[src/rtl/scan_pkg.sv]
// Shared definitions for the register-file scan master: pass FSM states and
// the two pass modes. Also supplies a fallback for `WORD_LENGTH so the scan
// word width has a default when the surrounding build does not define it.
// Optional feature macro used by the RTL: SCAN_PARITY_EN.

`ifndef WORD_LENGTH
`define WORD_LENGTH 32
`endif

package scan_pkg;

  // Pass sequencing states of the scan master
  typedef enum logic [2:0] {
    IDLE    = 3'd0,
    FETCH   = 3'd1,
    SHIFT   = 3'd2,
    DELIVER = 3'd3,
    DONE    = 3'd4
  } scan_state_t;

  // Pass modes as latched on an accepted start
  localparam logic SCAN_MODE_READ = 1'b0;
  localparam logic SCAN_MODE_LOAD = 1'b1;

endpackage

[src/rtl/scan_shifter.sv]
// Serial engine of the scan master. Generates the clk/2 scan clock, walks
// bit_cnt through one word, drives the serial bit to the register file and
// collects the bits it returns. One word is 2*WIDTH clk cycles.
//
// Timing of the returned bits: the file presents the next bit right after
// each scan clock rising edge, and it presents bit 0 of the current register
// while frozen between words. The bit seen on the scan clock 1->0 edge of
// bit k is therefore bit k+1 of the word, and bit 0 is picked up on the edge
// that starts the word. In read mode that freshly captured bit is sent
// straight back, so every bit is rewritten with its own value and the file
// contents survive the pass.

`ifndef WORD_LENGTH
`define WORD_LENGTH 32
`endif

module scan_shifter
  import scan_pkg::*;
#(
  parameter int WIDTH = `WORD_LENGTH
) (
  input  logic             clk,
  input  logic             rst,
  input  logic             clear,
  input  logic             go,
  input  logic             mode,
  input  logic             ld_take,
  input  logic [WIDTH-1:0] ld_word,
  input  logic             tgt_bit,
  output logic             scan_clock,
  output logic             scan_enable,
  output logic             drive_bit,
  output logic             word_done,
  output logic [WIDTH-1:0] cap_word
);

  localparam int BW = (WIDTH > 2) ? $clog2(WIDTH) : 1;
  localparam logic [BW-1:0] LAST_BIT = BW'(WIDTH - 1);

  logic [BW-1:0]    bit_cnt;
  logic [BW-1:0]    bit_nxt;
  logic [WIDTH-1:0] ld_reg;
  logic [WIDTH-1:0] cap_reg;
  logic             first_load_bit;

  assign bit_nxt  = bit_cnt + 1'b1;
  assign cap_word = cap_reg;

  // The last scan clock high phase of a word; the next edge ends the word
  assign word_done = scan_enable & scan_clock & (bit_cnt == LAST_BIT);

  // A word accepted in the same cycle as go has not reached ld_reg yet
  assign first_load_bit = ld_take ? ld_word[0] : ld_reg[0];

  // Hold the word being loaded for the whole shift
  always_ff @(posedge clk or negedge rst) begin
    if (!rst) begin
      ld_reg <= '0;
    end else if (ld_take) begin
      ld_reg <= ld_word;
    end
  end

  // Scan clock phase, bit counter, outgoing serial bit and capture register
  always_ff @(posedge clk or negedge rst) begin
    if (!rst) begin
      scan_clock  <= 1'b0;
      scan_enable <= 1'b0;
      drive_bit   <= 1'b0;
      bit_cnt     <= '0;
      cap_reg     <= '0;
    end else if (clear) begin
      scan_clock  <= 1'b0;
      scan_enable <= 1'b0;
      drive_bit   <= 1'b0;
      bit_cnt     <= '0;
    end else if (go) begin
      scan_enable <= 1'b1;
      scan_clock  <= 1'b0;
      bit_cnt     <= '0;
      cap_reg[0]  <= tgt_bit;
      drive_bit   <= (mode == SCAN_MODE_LOAD) ? first_load_bit : tgt_bit;
    end else if (scan_enable) begin
      if (!scan_clock) begin
        scan_clock <= 1'b1;
      end else begin
        scan_clock <= 1'b0;
        if (bit_cnt == LAST_BIT) begin
          scan_enable <= 1'b0;
          drive_bit   <= 1'b0;
          bit_cnt     <= '0;
        end else begin
          bit_cnt          <= bit_nxt;
          cap_reg[bit_nxt] <= tgt_bit;
          drive_bit        <= (mode == SCAN_MODE_LOAD) ? ld_reg[bit_nxt] : tgt_bit;
        end
      end
    end
  end

endmodule

[src/rtl/reg_scan_ctrl.sv]
// Diagnostic scan master for one register-file instance. A read pass unloads
// every register to the host stream while looping the bits back into the
// file; a load pass replaces every register with words from the host stream.
// The pass FSM, word counter and host handshakes live here, the serial
// engine lives in scan_shifter.
// Optional feature macro: SCAN_PARITY_EN (rdParity, ldParity, ldParErr).

`ifndef WORD_LENGTH
`define WORD_LENGTH 32
`endif

module reg_scan_ctrl
  import scan_pkg::*;
#(
  parameter int SIZE  = 16,
  parameter int WIDTH = `WORD_LENGTH
) (
  input  logic             clk,
  input  logic             rst,
  input  logic             start,
  input  logic             mode,
  input  logic             abort,
  output logic             busy,
  output logic             done,
  output logic             aborted,
  output logic [WIDTH-1:0] rdData,
  output logic             rdValid,
  input  logic             rdReady,
  input  logic [WIDTH-1:0] ldData,
  input  logic             ldValid,
  output logic             ldReady,
  output logic             sClock,
  output logic             sEnable,
  output logic             sIn,
  input  logic             sOut
`ifdef SCAN_PARITY_EN
  ,
  output logic             rdParity,
  input  logic             ldParity,
  output logic             ldParErr
`endif
);

  localparam int CW = $clog2(SIZE);
  localparam logic [CW-1:0] LAST_WORD = CW'(SIZE - 1);

  scan_state_t      state;
  scan_state_t      next_state;
  logic             mode_q;
  logic [CW-1:0]    word_cnt;
  logic             last_word;
  logic             accept;
  logic             abort_hit;
  logic             go;
  logic             ld_take;
  logic             word_step;
  logic             shift_mode;
  logic             word_done;
  logic [WIDTH-1:0] cap_word;

  assign last_word = (word_cnt == LAST_WORD);
  assign accept    = (state == IDLE) && start;
  assign abort_hit = abort && (state != IDLE);

  // Transitions into SHIFT start a word; FETCH->SHIFT is a host word transfer
  assign go        = (next_state == SHIFT) && (state != SHIFT);
  assign ld_take   = (state == FETCH) && (next_state == SHIFT);
  assign word_step = ((state == SHIFT)   && (next_state == FETCH)) ||
                     ((state == DELIVER) && (next_state == SHIFT));

  // The first word of a read pass starts before mode_q has been latched
  assign shift_mode = (state == IDLE) ? mode : mode_q;

  scan_shifter #(
    .WIDTH (WIDTH)
  ) u_shifter (
    .clk         (clk),
    .rst         (rst),
    .clear       (abort_hit),
    .go          (go),
    .mode        (shift_mode),
    .ld_take     (ld_take),
    .ld_word     (ldData),
    .tgt_bit     (sOut),
    .scan_clock  (sClock),
    .scan_enable (sEnable),
    .drive_bit   (sIn),
    .word_done   (word_done),
    .cap_word    (cap_word)
  );

  // Pass state register
  always_ff @(posedge clk or negedge rst) begin
    if (!rst) begin
      state <= IDLE;
    end else begin
      state <= next_state;
    end
  end

  // Next-state decode and handshake/status outputs; abort overrides everything
  always_comb begin
    next_state = state;
    busy       = 1'b0;
    done       = 1'b0;
    rdValid    = 1'b0;
    ldReady    = 1'b0;
    case (state)
      IDLE: begin
        if (start) begin
          next_state = (mode == SCAN_MODE_LOAD) ? FETCH : SHIFT;
        end
      end
      FETCH: begin
        busy    = 1'b1;
        ldReady = 1'b1;
        if (ldValid) begin
          next_state = SHIFT;
        end
      end
      SHIFT: begin
        busy = 1'b1;
        if (word_done) begin
          if (mode_q == SCAN_MODE_READ) begin
            next_state = DELIVER;
          end else if (last_word) begin
            next_state = DONE;
          end else begin
            next_state = FETCH;
          end
        end
      end
      DELIVER: begin
        busy    = 1'b1;
        rdValid = 1'b1;
        if (rdReady) begin
          next_state = last_word ? DONE : SHIFT;
        end
      end
      DONE: begin
        done       = 1'b1;
        next_state = IDLE;
      end
      default: begin
        next_state = IDLE;
      end
    endcase
    if (abort_hit) begin
      next_state = IDLE;
      done       = 1'b0;
      rdValid    = 1'b0;
      ldReady    = 1'b0;
    end
  end

  // Per-pass bookkeeping: latched mode, word index and the sticky abort flag
  always_ff @(posedge clk or negedge rst) begin
    if (!rst) begin
      mode_q   <= SCAN_MODE_READ;
      word_cnt <= '0;
      aborted  <= 1'b0;
    end else if (accept) begin
      mode_q   <= mode;
      word_cnt <= '0;
      aborted  <= 1'b0;
    end else begin
      if (abort_hit) begin
        aborted <= 1'b1;
      end
      if (word_step) begin
        word_cnt <= word_cnt + 1'b1;
      end
    end
  end

  // Publish a completed read word; it stays put while the host stalls
  always_ff @(posedge clk or negedge rst) begin
    if (!rst) begin
      rdData <= '0;
    end else if ((state == SHIFT) && word_done && (mode_q == SCAN_MODE_READ)) begin
      rdData <= cap_word;
    end
  end

`ifdef SCAN_PARITY_EN
  // Parity of the published word, registered alongside rdData
  always_ff @(posedge clk or negedge rst) begin
    if (!rst) begin
      rdParity <= 1'b0;
    end else if ((state == SHIFT) && word_done && (mode_q == SCAN_MODE_READ)) begin
      rdParity <= ^cap_word;
    end
  end

  // Sticky flag for a host word whose parity disagrees with ldParity
  always_ff @(posedge clk or negedge rst) begin
    if (!rst) begin
      ldParErr <= 1'b0;
    end else if (accept) begin
      ldParErr <= 1'b0;
    end else if (ld_take && ((^ldData) != ldParity)) begin
      ldParErr <= 1'b1;
    end
  end
`endif

endmodule

[config.mk]
export PLATFORM = asap7
export DESIGN_NAME = reg_scan_ctrl
export DESIGN_NICKNAME = d
export VERILOG_FILES = /design/src/rtl/scan_pkg.sv /design/src/rtl/scan_shifter.sv /design/src/rtl/reg_scan_ctrl.sv
export SDC_FILE = /design/constraint.sdc
export NUM_CORES = 1
export LEC_CHECK = 0
export BUFFER_PORTS_ARGS = -buffer_cell BUFx4_ASAP7_75t_R
export CAP_MARGIN = 20
export CELL_PAD_IN_SITES_DETAIL_PLACEMENT = 1
export CELL_PAD_IN_SITES_GLOBAL_PLACEMENT = 1
export CORE_MARGIN = 1.5
export CORE_UTILIZATION = 51
export CORNER = TC
export CTS_BUF_LIST = BUFx16f_ASAP7_75t_R
export DETAILED_ROUTE_END_ITERATION = 16
export GPL_TIMING_DRIVEN = 0
export PLACE_DENSITY_LB_ADDON = 0.1
export SLEW_MARGIN = 20
export SYNTH_ARGS = -nofsm -noshare
export SYNTH_HDL_FRONTEND = slang
export SYNTH_HIERARCHICAL = 1
export SYNTH_MINIMUM_KEEP_SIZE = 0
export SYNTH_SLANG_ARGS = --single-unit
[constraint.sdc]
# times in ps, capacitances in fF
create_clock -name clk -period 1168 [get_ports clk]
set_input_delay 116.8 -clock clk [delete_from_list [all_inputs] [get_ports clk]]
set_output_delay 116.8 -clock clk [all_outputs]
set_load 1 [all_outputs]
==> Word-level counts from Yosys, hierarchy flattened <==
Cells that the tools add are included.
Widths: inputs -> output; s select.
{ "totals": {"reg_bits": 113, "latch_bits": 0, "ram_bits": 0, "mem_bits_ro": 0, "input_bits": 40, "output_inout_bits": 40, "word_cells": 107, "memories": 0} }
{ "classes": {"addsub": 2, "mul": 0, "div_mod_pow": 0, "n_lt_le_gt_ge": 2, "n_eq_ne": 10, "shifts": 0, "mux": 53, "bitwise_logic": 6, "n_reduce_logical": 22} }
{ "ops": {"columns": ["cell", "count"], "rows": [
  ["$mux 1", 33],
  ["$bwmux 32", 1],
  ["$mux 5", 5],
  ["$mux 3", 8],
  ["$pmux 3 s4", 1],
  ["$eq 3x2->1 const B", 3],
  ["$logic_and 1x1->1", 9],
  ["$reduce_bool 3->1", 3],
  ["$mux 4", 2],
  ["$reduce_bool 2->1", 4],
  ["$eq 3x1->1 const B", 2],
  ["$lt 5x6->1 const B", 1],
  ["$add 5x1->5 const B", 1],
  ["$bmux 1 s5", 1],
  ["$demux 1 s5", 1],
  ["$eq 5x5->1 const B", 1],
  ["$ge 5x1->1 const B", 1],
  ["$reduce_and 5->1", 1],
  ["$add 4x1->4 const B", 1],
  ["$eq 4x4->1 const B", 1],
  ["$not 1->1", 4],
  ["$reduce_and 4->1", 1],
  ["$eq 3x3->1 const B", 1],
  ["$logic_not 3->1", 1],
  ["7 further kinds", 8]
]} }

==> Depth between registers and ports, before layout <==
Gate-level depths: netlist (run 1).
{ "logic_depth": {"depth_word": 12, "depth_mapped": 18, "mapped_depth_nobuf": 15} }

==> Modules after synthesis <==
Netlist (run 1), hierarchy kept.
{ "modules_own_cells": {"columns": ["mod", "instances", "cells_per_inst", "area_per_inst_um2"], "rows": [
  ["scan_shifter", 1, 426, 58.145],
  ["reg_scan_ctrl", 1, 223, 30.501]
]} }

==> Worst setup path before layout (run 1) <==
Ideal clock, no wire load.
{ "synth_timing": {"path_type": "register to register", "startpoint": "register u_shifter.bit_cnt[1]", "endpoint": "register u_shifter.cap_reg[10], in the netlist u_shifter/cap_word[10]", "setup_time_ps": 18.8, "arrival_ps": 507.7, "slack_ps": 641.5, "path_stages_with_launch": 16, "n_path_buf": 3, "synth_period_minus_slack_ps": 526.5, "cell_sequence": "DFFASRHQNx1 > OR2x2 > BUFx6f > OR4x1 > OR3x1 > INVx1 > AND4x1 > BUFx6f > AOI221x1 > AND3x1 > OR4x1 > BUFx2 > OR3x1 > OR2x2 > NAND2x1 > OA21x2"} }
{ "synth_between": {"elab_chain_len": 9, "word_cells_on_any_way": 17, "classes_between": "add/sub: 1; order compare: 2; eq/ne: 2; mux: 6; bitwise: 3; reduce/logical: 3"} }
{ "synth_lines": {"columns": ["item", "line_no", "rtl"], "rows": [
  ["from (decl)", "scan_shifter.sv:40", "logic [BW-1:0] bit_cnt;"],
  ["from (signal assigned)", "scan_shifter.sv:93", "bit_cnt <= bit_nxt;"],
  ["$eq 5x5->1", "scan_shifter.sv:50", "assign word_done = scan_enable & scan_clock & (bit_cnt == LAST_BIT);"],
  ["$and 1x1->1", "scan_shifter.sv:50", null],
  ["named net word_done", "reg_scan_ctrl.sv:58", "logic word_done;"],
  ["$mux 3", "reg_scan_ctrl.sv:123", "if (word_done) begin"],
  ["$pmux 3 s4", "reg_scan_ctrl.sv:108", "case (state)"],
  ["$mux 3", "reg_scan_ctrl.sv:148", "if (abort_hit) begin"],
  ["$eq 3x2->1", "reg_scan_ctrl.sv:66", "assign go = (next_state == SHIFT) && (state != SHIFT);"],
  ["$logic_and 1x1->1", "reg_scan_ctrl.sv:66", null],
  ["named net go", "reg_scan_ctrl.sv:54", "logic go;"],
  ["$not 1->1 (no source line)", null, null],
  ["$reduce_and 5->1 (no source line)", null, null],
  ["to (signal, indexed assignment)", "scan_shifter.sv:94", "cap_reg[bit_nxt] <= tgt_bit;"],
  ["to (decl)", "scan_shifter.sv:43", "logic [WIDTH-1:0] cap_reg;"]
]} }
The timed path passes the listed nets, and every way through them passes these cells.
A chain may end at the register's enable or synchronous reset.

==> Final worst setup path (run 1) <==
{ "layout_timing": {"startpoint": "register u_shifter.bit_cnt[1]", "endpoint": "register u_shifter.cap_reg[19], in the netlist u_shifter/cap_word[19]"} }
The elaborated chain is that of the path after synthesis.

==> results of run 1 <==
[synthesized netlist by cell type, types with 4 or more instances]
library cell | count | area [um2]
DFFASRHQNx1 | 113 | 42.84
INVx1 | 103 | 4.505
AO21x1 | 97 | 8.486
NOR2x1 | 59 | 5.161
AND3x1 | 55 | 4.811
BUFx2 | 33 | 2.406
NAND2x1 | 33 | 2.887
OA21x2 | 26 | 2.654
AND2x2 | 25 | 2.187
OR3x1 | 22 | 1.925
OA211x2 | 13 | 1.516
OR4x1 | 8 | 0.8165
BUFx6f | 7 | 1.021
OR2x2 | 7 | 0.6124
AND4x1 | 5 | 0.5103
OA31x2 | 4 | 0.8748
[cells by family after synthesis]
logic type             Yosys count  share of synthesized area (%)
AO/OA/AOI/OAI                  165                          19.65
XOR/XNOR                         3                         0.5428
buffers and inverters          147                          9.309
flip-flops                     113                          48.32
other                            2                        0.09868
AND/OR/NAND/NOR                219                          22.07
[per-stage QoR]
| stage | setup WS, ps | hold WS, ps | util [%] |
|---|---|---|---|
| 6_report | 579.2 | 69.85 | 65.60 |
| 5_1_grt | 565.1 | 71.43 | 65.60 |
| 4_1_cts | 585.5 | 70.23 | 65.16 |
| 3_5_place_dp | 597.7 | 69.84 | 61.37 |
| 3_3_place_gp | 597.4 | 69.71 | 61.37 |
| 2_1_floorplan | 641.5 | 68.14 | - |
[placed cells by master (no fill, tap or decap), types with 3 or more instances in the layout]
| cell type | synthesis | final |
|---|---|---|
| AND2x2 | 25 | 25 |
| AND3x1 | 55 | 55 |
| AND4x1 | 5 | 5 |
| AO211x2 | 3 | 3 |
| AO21x1 | 97 | 97 |
| AO221x1 | 3 | 3 |
| AOI21x1 | 3 | 3 |
| BUFx16f | 0 | 18 |
| BUFx2 | 33 | 33 |
| BUFx4 | 0 | 79 |
| BUFx6f | 7 | 7 |
| DFFASRHQNx1 | 113 | 113 |
| INVx1 | 103 | 105 |
| INVx2 | 1 | 8 |
| INVx3 | 0 | 3 |
| INVx4 | 1 | 3 |
| NAND2x1 | 33 | 33 |
| NOR2x1 | 59 | 59 |
| OA211x2 | 13 | 13 |
| OA21x2 | 26 | 26 |
| OA31x2 | 4 | 4 |
| OAI21x1 | 3 | 3 |
| OR2x2 | 7 | 7 |
| OR3x1 | 22 | 22 |
| OR4x1 | 8 | 8 |
| TIEHIx1 | 2 | 113 |
| XNOR2x2 | 3 | 3 |
[power groups by stage]
stage	sequential [W]	combinational [W]	clock, W
finish	0.000150	0.000164	0.000160
global route	0.000151	0.000172	0.000165
CTS	0.000150	0.000163	0.000161
detailed placement	0.000151	0.000162	0
global placement	0.000150	0.000159	0
floorplan	0.000148	0.000136	0
[metal layers]
metal	up-vias	track usage (%)
M6	0	0
M5	0	2.709
M4	64	2.396
M7	-	0
M1	2436	-
M3	312	20.31
M2	3582	18.80
[worst paths after layout]
| kind | slack [ps] | cells past startpoint | to |
|---|---|---|---|
| setup / recovery | 579 | 16 | u_shifter/cap_word[19]$_DFFE_PN0P_ |
| hold / removal | 70 | 2 | rdData[10]$_DFFE_PN0P_ |
| setup reg to reg | 579 | 16 | u_shifter/cap_word[19]$_DFFE_PN0P_ |
| hold reg to reg | 70 | 2 | rdData[10]$_DFFE_PN0P_ |
| max in group asynchronous | 1006 | 2 | word_cnt[0]$_DFFE_PN0P_ |
| min in group asynchronous | 74 | 1 | rdData[3]$_DFFE_PN0P_ |
[worst register-to-register path, stage delays in order (launching register included)]
cell and delay (ps):
DFFASRHQNx1 83, OR2x2 36, BUFx6f 21, OR4x1 53, OR3x1 35, INVx1 13, AND4x1 35, BUFx6f 23
AOI221x1 33, AND3x1 38, OR4x1 42, BUFx2 35, NOR2x1 27, AND2x2 40, AND2x2 29, NOR2x1 12
AO21x1 25
[layout make-up]
class	instances	area, um2	share of cell area, %
multi-input cells	387	37.47	33.59
inverters	105	4.651	4.169
well taps	96	2.799	2.509
clock inverters	15	0.9914	0.8887
plain buffers	42	3.601	3.228
repair buffers	81	8.821	7.906
clock buffers	17	5.453	4.888
flip-flops and latches	113	42.84	38.40
tie cells	113	4.943	4.430
==> flow_metrics.tcl, run 1 <==
set metrics [dict create \
    status "completed" \
    fin_cells 969 \
    nNetsFinal 900 \
    synthesis.area_um2 88.65 \
    drive_gt1_share_pct 27.95 \
    cts-hold-fix-buffers 0 \
    ctsResizeCount 0 \
    cts_setup_buffers 0 \
    synthCells 649 \
    min_path_type "reg2reg" \
    ys_warn_count 33 \
    grt_max_degree 114 \
    worstSetupStartpoint "u_shifter/bit_cnt[1]$_DFFE_PN0P_" \
    numPortBuffers 79 \
    switching_power_w 0.0001610 \
    synthToLayoutAreaGrowth_pct 25.86 \
    hold_viol_final 0 \
    critPathRequiredTime_ps 1216 \
    clk_pin_slew_worst_paths_ps 11 \
    relSlewSlack_pct 71.05 \
    route.detailed.wl_per_inst_um 1.996 \
    path_max_fanout 10 \
    grt_pass1_vias 6312 \
    grt_pass1_wl_um 3153 \
    cts_buffers 17 \
    top_layer "M5" \
    coreArea_um2 170.1 \
    std_cell_rows 48 \
    clkPwrFrac_pct 33.8 \
    m3_length_um 1060 \
    min-delay-start "rdData[10]$_DFFE_PN0P_" \
    endpoint_kind "register" \
    start_util_pct 52.13 \
    slew_viol_final 0 \
    dp_hpwl_um 1399 \
    switching_share_pct 34.01 \
    cp_cell_sequence "OR2x2, BUFx6f, OR4x1, OR3x1, INVx1, AND4x1, BUFx6f, AOI221x1, AND3x1, OR4x1, BUFx2, NOR2x1, AND2x2, AND2x2, NOR2x1, AO21x1" \
    cap_violations 0 \
    placed_cells 935 \
    setup_tns_ps 0 \
    max_freq_mhz 1698 \
    dieArea_um2 261.9 \
    wl_m4_um 112 \
    postPlaceCellArea_um2 104.4 \
    cp.buffers_inverters 4 \
    slowest_delay_ps 83 \
    crit_type "reg2reg" \
    seqPwrFrac_pct 31.6 \
    htreeDepth 4 \
    die_y_um 16.18 \
    m2Wirelength_um 697 \
    cp.arrival_ps 637 \
    powerDensity_mw_per_mm2 4242 \
    ant_nets 0 \
    tightest_slew_ps 92.63 \
    num_antenna_cells 0 \
    cts_tree "done" \
    leakagePower_nw 89.61 \
    synth_cell_types 40 \
    firstDrtPassIters 4 \
    vias 6394 \
    p_total_w 0.0004733 \
    synth_flop_cell "DFFASRHQNx1" \
    crit_family "simple AND/OR/NAND/NOR gates" \
    clk_latency_ps 59 \
    clock_tree.root_cell "BUFx16f" \
    routed_wl_um 1934 \
    die_w_um 16.18 \
    ios 80 \
    internal_power_w 0.0003122 \
    drtIter0Drc 121 \
    syn_avg_cell_area_um2 0.1366 \
    gp_congestion 0.5400 \
    fin_worst_skew_ps 6.431 \
    drc 0 \
    period_minus_slack_ps 588.8 \
    ys_ff_latch 113 \
    clock-sinks 113 \
    ys_seq_area_share_pct 48.32 \
    grt.total_usage_pct 9.134 \
    nFillCells 1298 \
    timing.rr.start "u_shifter/bit_cnt[1]$_DFFE_PN0P_" \
    pwr-share-comb_pct 34.6 \
    fin_crit_sh_pct 50.41 \
    critPathSlowestCell "DFFASRHQNx1" \
    ir_worst_vdd_mv 1.408 \
    cts_buffer_depth 2 \
    routed_via_density 6.599 \
    setup_violations 0 \
    postSynth.asyncResetShare_pct 100.0 \
    cp-start-kind "register" \
    rsz0062_at_grt "false" \
    design_area_um2 111.6 \
    grt_overflow 0 \
]
Note: power is estimated with default switching activity, not from simulation.
==> run 2: changes to the inputs <==
- ABC_AREA: not set -> 1
- CORE_UTILIZATION: 51 -> 43
- clock period: 1168 -> 540 ps (I/O delays scaled with it)
==> flow_metrics.tcl, run 2 <==
set metrics [dict create \
    status "completed" \
    nFillCells 1413 \
    clkPwrFrac_pct 33.6 \
    crit_family "simple AND/OR/NAND/NOR gates" \
    fin_worst_skew_ps 12.83 \
    min_path_type "in2async" \
    dieArea_um2 299.0 \
    timing.rr.start "u_shifter/bit_cnt[1]$_DFFE_PN0P_" \
    max_freq_mhz 1946 \
    clock_tree.root_cell "BUFx16f" \
    drtIter0Drc 84 \
    gp_congestion 0.5445 \
    rsz0062_at_grt "false" \
    cp.buffers_inverters 3 \
    synth_top_area_cell "DFFASRHQNx1" \
    switching_share_pct 36.43 \
    die_y_um 17.29 \
    vias 5960 \
    path_max_fanout 6 \
    multi_input_area_um2 37.95 \
    wl_m4_um 89 \
    numPortBuffers 79 \
    synthToLayoutAreaGrowth_pct 26.94 \
    cts_buffer_depth 2 \
    synth_commonest_cells "113 x DFFASRHQNx1, 113 x NOR2x1, 96 x INVx1" \
    die_w_um 17.29 \
    start_util_pct 43.88 \
    drc 0 \
    cts_tree "done" \
    m2Wirelength_um 728 \
    ant_nets 0 \
    ff2ff_path_depth 20 \
    holdWs_ps 12.30 \
    synthCells 631 \
    relSlewSlack_pct 58.36 \
    powerDensity_mw_per_mm2 9214 \
    coreArea_um2 200.2 \
    grt_max_degree 49 \
    setup_violations 0 \
    clock-sinks 113 \
    cp_cell_sequence "BUFx6f, NOR2x2, NAND2x2, OR3x2, NOR2x1, NAND2x1, OAI21x1, AOI21x1, OAI21x1, INVx3, NAND2x2, NOR2x2, NOR2x1, AND3x4, NAND2x2, NOR2x2, INVx3, NOR2x1, NOR2x1, AO21x2" \
    seqPwrFrac_pct 31.1 \
    clk_pin_slew_worst_paths_ps 11 \
    cp.arrival_ps 561 \
    grt_pass1_wl_um 3021 \
    m3_length_um 950 \
    slowest_delay_ps 58 \
    routed_wl_um 1824 \
    ios 80 \
    seq_area_um2 42.84 \
    htreeDepth 4 \
    routed_via_density 6.202 \
    slew_viol_final 0 \
    utilization_pct 55.70 \
    period_minus_slack_ps 514.0 \
    crit_type "reg2reg" \
    critPathRequiredTime_ps 587 \
    cp-start-kind "register" \
    tightest_slew_ps 133.2 \
    setup_tns_ps 0 \
    cap_violations 0 \
    route.detailed.wl_per_inst_um 1.898 \
    cts_buffers 17 \
    hold_viol_final 0 \
    ys_ff_latch 113 \
    nNetsFinal 885 \
    grt_overflow 0 \
    drive_gt1_share_pct 22.99 \
    internal_power_w 0.0006530 \
    fin_crit_sh_pct 95.18 \
    pwr-share-comb_pct 35.3 \
    final_cell_mix "113 x DFFASRHQNx1, 113 x TIEHIx1, 112 x NOR2x1, 98 x INVx1, 87 x AO21x1" \
    netlist.area_leader.share_pct 48.77 \
    std_cell_rows 52 \
    grt.total_usage_pct 7.725 \
    dp_hpwl_um 1375 \
    regToRegEndpoint "u_shifter/cap_word[23]$_DFFE_PN0P_" \
    firstDrtPassIters 4 \
    synth_area_leaders "DFFASRHQNx1 49%, NOR2x1 11%, AO21x1 8.7%, INVx1 4.8%, AND3x1 4.1%" \
    critPathSlowestCell "DFFASRHQNx1" \
    syn_avg_cell_area_um2 0.1392 \
    grt_pass1_vias 6079 \
    num_antenna_cells 0 \
    switching_power_w 0.0003743 \
    synthesis.area_um2 87.83 \
    clk_latency_ps 64 \
    endpoint_kind "register" \
    synth_cell_types 30 \
    postSynth.asyncResetShare_pct 100.0 \
    ir_worst_vdd_mv 3.314 \
    leakagePower_nw 88.62 \
    critPathMostFrequentCell "NOR2x1" \
    rrSetupSlack_ps 26 \
    synth_flop_cell "DFFASRHQNx1" \
    ys_seq_area_share_pct 48.77 \
    ys_warn_count 33 \
]
run 2: cell count changes after synthesis, sizes merged, moves of 7 or more:
cell	change
AND3	-15
OAI22	+11
AND2	-17
BUF	-18
OAI21	+20
OA211	-13
AO21	+7
OR3	-14
OR4	-8
NOR2	+61
OA21	-22
run 2: power groups by stage:
stage / combinational, W / sequential [W] / clock, W
floorplan: 0.000298 / 0.000319 / 0
finish: 0.000362 / 0.000320 / 0.000345
global placement: 0.000348 / 0.000323 / 0
CTS: 0.000358 / 0.000320 / 0.000349
detailed placement: 0.000356 / 0.000324 / 0
global route: 0.000382 / 0.000323 / 0.000359
run 2: layout make-up:
class / instances / area share, %
clock inverters: 14 / 0.8500
flip-flops and latches: 113 / 38.42
well taps: 104 / 2.720
plain buffers: 24 / 2.001
repair buffers: 84 / 8.252
tie cells: 113 / 4.433
clock buffers: 17 / 4.891
multi-input cells: 386 / 34.04
inverters: 106 / 4.394
run 2: timing repair:
item	in CTS	in global routing
gates resized for setup	1	2
setup endpoints to repair	24	24
hold buffers	0	0
pin swaps	1	1
setup buffers	1	2
run 2: cell families after synthesis:
group           share of synthesized area, %
buf+inv                                8.118
other cells                          0.09960
xor+xnor                              0.1826
compound gates                         17.61
flops                                  48.77
simple gates                           25.22
run 2: per-stage QoR:
step	power [W]	worst slack, ps	instances	cell area [um2]
CTS	0.001027	11.81	959	111.2
finish	0.001027	26.04	961	111.5
global placement	0.0006709	0.03880	925	103.8
floorplan	0.0006166	42.83	742	92.69
detailed placement	0.0006795	-8.503	927	104.7
global route	0.001064	2.452	961	111.5
run 2: worst max-delay path by stage:
stage	cells after the start	from	endpoint
finish	20	u_shifter/bit_cnt[1]$_DFFE_PN0P_	u_shifter/cap_word[23]$_DFFE_PN0P_
global route	20	u_shifter/bit_cnt[1]$_DFFE_PN0P_	u_shifter/cap_word[17]$_DFFE_PN0P_
CTS	20	u_shifter/bit_cnt[1]$_DFFE_PN0P_	u_shifter/cap_word[17]$_DFFE_PN0P_
detailed placement	20	u_shifter/bit_cnt[0]$_DFFE_PN0P_	u_shifter/cap_word[23]$_DFFE_PN0P_
global placement	20	u_shifter/bit_cnt[0]$_DFFE_PN0P_	u_shifter/cap_word[23]$_DFFE_PN0P_
floorplan	20	u_shifter/bit_cnt[1]$_DFFE_PN0P_	u_shifter/cap_word[17]$_DFFE_PN0P_
run 2: routing by layer:
layer | share of wire, % | up-vias | track usage (%)
M1 | - | 2326 | -
M6 | 0 | 0 | 0
M5 | 3.0 | 0 | 2.209
M3 | 52 | 192 | 16.24
M2 | 40 | 3382 | 16.74
M7 | 0 | - | 0
M4 | 4.9 | 60 | 2.387
==> run 3: changes to the inputs <==
- CELL_PAD_IN_SITES_DETAIL_PLACEMENT: 1 -> 0
- CELL_PAD_IN_SITES_GLOBAL_PLACEMENT: 1 -> 2
- CORE_UTILIZATION: 43 -> 36
- REMOVE_ABC_BUFFERS: not set -> 1
==> flow_metrics.tcl, run 3 (same netlist as run 2, synthesis figures left out) <==
set metrics [dict create \
    status "completed" \
    cp-start-kind "register" \
    grt_pass1_vias 5700 \
    leakagePower_nw 88.53 \
    cap_violations 0 \
    slowest_delay_ps 70 \
    start_util_pct 36.57 \
    tightest_slew_ps 222.4 \
    critPathRequiredTime_ps 588 \
    drtIter0Drc 87 \
    dp_hpwl_um 1302 \
    fin_worst_skew_ps 10.07 \
    grt_max_degree 33 \
    cts_tree "done" \
    cp.arrival_ps 561 \
    cts-hold-fix-buffers 0 \
    die_w_um 18.62 \
    grt.total_usage_pct 6.296 \
    grt_overflow 0 \
    cp_cell_sequence "NOR2x2, NAND2x2, OR3x2, NOR2x1, NAND2x1, OAI21x1, AOI21x1, OAI21x1, INVx3, NAND2x2, NOR2x2, NOR2x1, AND3x4, NAND2x2, NOR2x2, INVx3, NOR2x1, NOR2x1, AO21x2" \
    utilization_pct 46.31 \
    numPortBuffers 79 \
    drc 0 \
    std_cell_rows 57 \
    routed_via_density 6.047 \
    num_antenna_cells 0 \
    max_freq_mhz 1950 \
    routed_wl_um 1732 \
    holdWs_ps 2.859 \
    rsz0062_at_grt "false" \
    fin_cells 958 \
    fin_crit_sh_pct 94.99 \
    path_max_fanout 6 \
    ant_nets 0 \
    crit_family "simple AND/OR/NAND/NOR gates" \
    dieArea_um2 346.7 \
    grt_pass1_wl_um 2832 \
    relSlewSlack_pct 30.50 \
    gp_congestion 0.5412 \
    firstDrtPassIters 2 \
    crit_type "reg2reg" \
    htreeDepth 4 \
    ios 80 \
    final_cell_mix "113 x DFFASRHQNx1, 113 x TIEHIx1, 112 x NOR2x1, 97 x INVx1, 87 x AO21x1" \
    drive_gt1_share_pct 21.92 \
    setup_violations 0 \
    endpoint_kind "register" \
    route.detailed.wl_per_inst_um 1.808 \
    ir_worst_vdd_mv 3.583 \
    nNetsFinal 872 \
    die_y_um 18.62 \
    critPathMostFrequentCell "NOR2x1" \
    coreArea_um2 240.2 \
    place_ws_ps -35.59 \
    vias 5793 \
    cts_buffer_depth 2 \
    cts_buffers 17 \
    critPathSlowestCell "DFFASRHQNx1" \
    clock-sinks 113 \
    period_minus_slack_ps 512.9 \
    powerDensity_mw_per_mm2 9223 \
    clk_pin_slew_worst_paths_ps 11 \
    slew_viol_final 0 \
    clock_tree.root_cell "BUFx16f" \
    clk_latency_ps 63 \
    placed_cells 923 \
    cp.buffers_inverters 2 \
    synthToLayoutAreaGrowth_pct 26.64 \
    hold_viol_final 0 \
    post-route-worst-setup-slack_ps 27.06 \
    min_path_type "in2async" \
    nFillCells 1285 \
    setup_tns_ps 0 \
]
-- run 3: cell types whose count changed in the layout (fill, tap and decap cells not counted), sizes merged --
| cell | delta |
|---|---|
| BUF | -13 |
-- run 3: power breakdown --
group / internal, W / switching [W]
Clock: 0.000225 / 0.000131
Sequential: 0.000276 / 0.0000545
Combinational: 0.000147 / 0.000192
-- run 3: area by class of cell --
cell class	count	area (um2)	area share, %
clock buffers	17	5.453	4.902
clock inverters	14	1.137	1.022
inverters	106	4.899	4.404
multi-input cells	386	37.95	34.12
flip-flops and latches	113	42.84	38.51
well taps	114	3.324	2.989
tie cells	113	4.943	4.444
repair buffers	95	10.69	9.608
-- run 3: through the flow --
step,power [W],area (um2)
after detailed placement,0.0006703,104.1
after floorplan,0.0005992,90.45
after global placement,0.0006573,101.8
after global routing,0.001063,111.2
final,0.001026,111.2
after CTS,0.001033,111.0
-- run 3: repair_timing --
action	in CTS	in global routing
endpoints found under the setup margin	43	36
gates resized for setup	2	1
setup buffers	2	2
pin swaps	1	1
-- run 3: layer usage --
| metal | global-route usage (%) | wire length [um] | vias up |
|---|---|---|---|
| M7 | 0 | 0 | - |
| M6 | 0 | 0 | 0 |
| M5 | 1.773 | 54 | 0 |
| M4 | 2.149 | 86 | 62 |
| M3 | 12.72 | 855 | 185 |
| M2 | 14.19 | 736 | 3246 |
| M1 | - | - | 2300 |
-- run 3: worst paths after layout --
check | slack [ps] | from | to | cells after the start
max | 27 | u_shifter/bit_cnt[0]$_DFFE_PN0P_ | u_shifter/cap_word[18]$_DFFE_PN0P_ | 19
min | 3 | rst | rdData[8]$_DFFE_PN0P_ | 1
max reg2reg | 27 | u_shifter/bit_cnt[0]$_DFFE_PN0P_ | u_shifter/cap_word[18]$_DFFE_PN0P_ | 19
min reg2reg | 69 | rdData[18]$_DFFE_PN0P_ | rdData[18]$_DFFE_PN0P_ | 2
max in group asynchronous | 400 | rst | u_shifter/ld_reg[15]$_DFFE_PN0P_ | 4
min in group clk | 21 | ldData[10] | u_shifter/ld_reg[10]$_DFFE_PN0P_ | 2
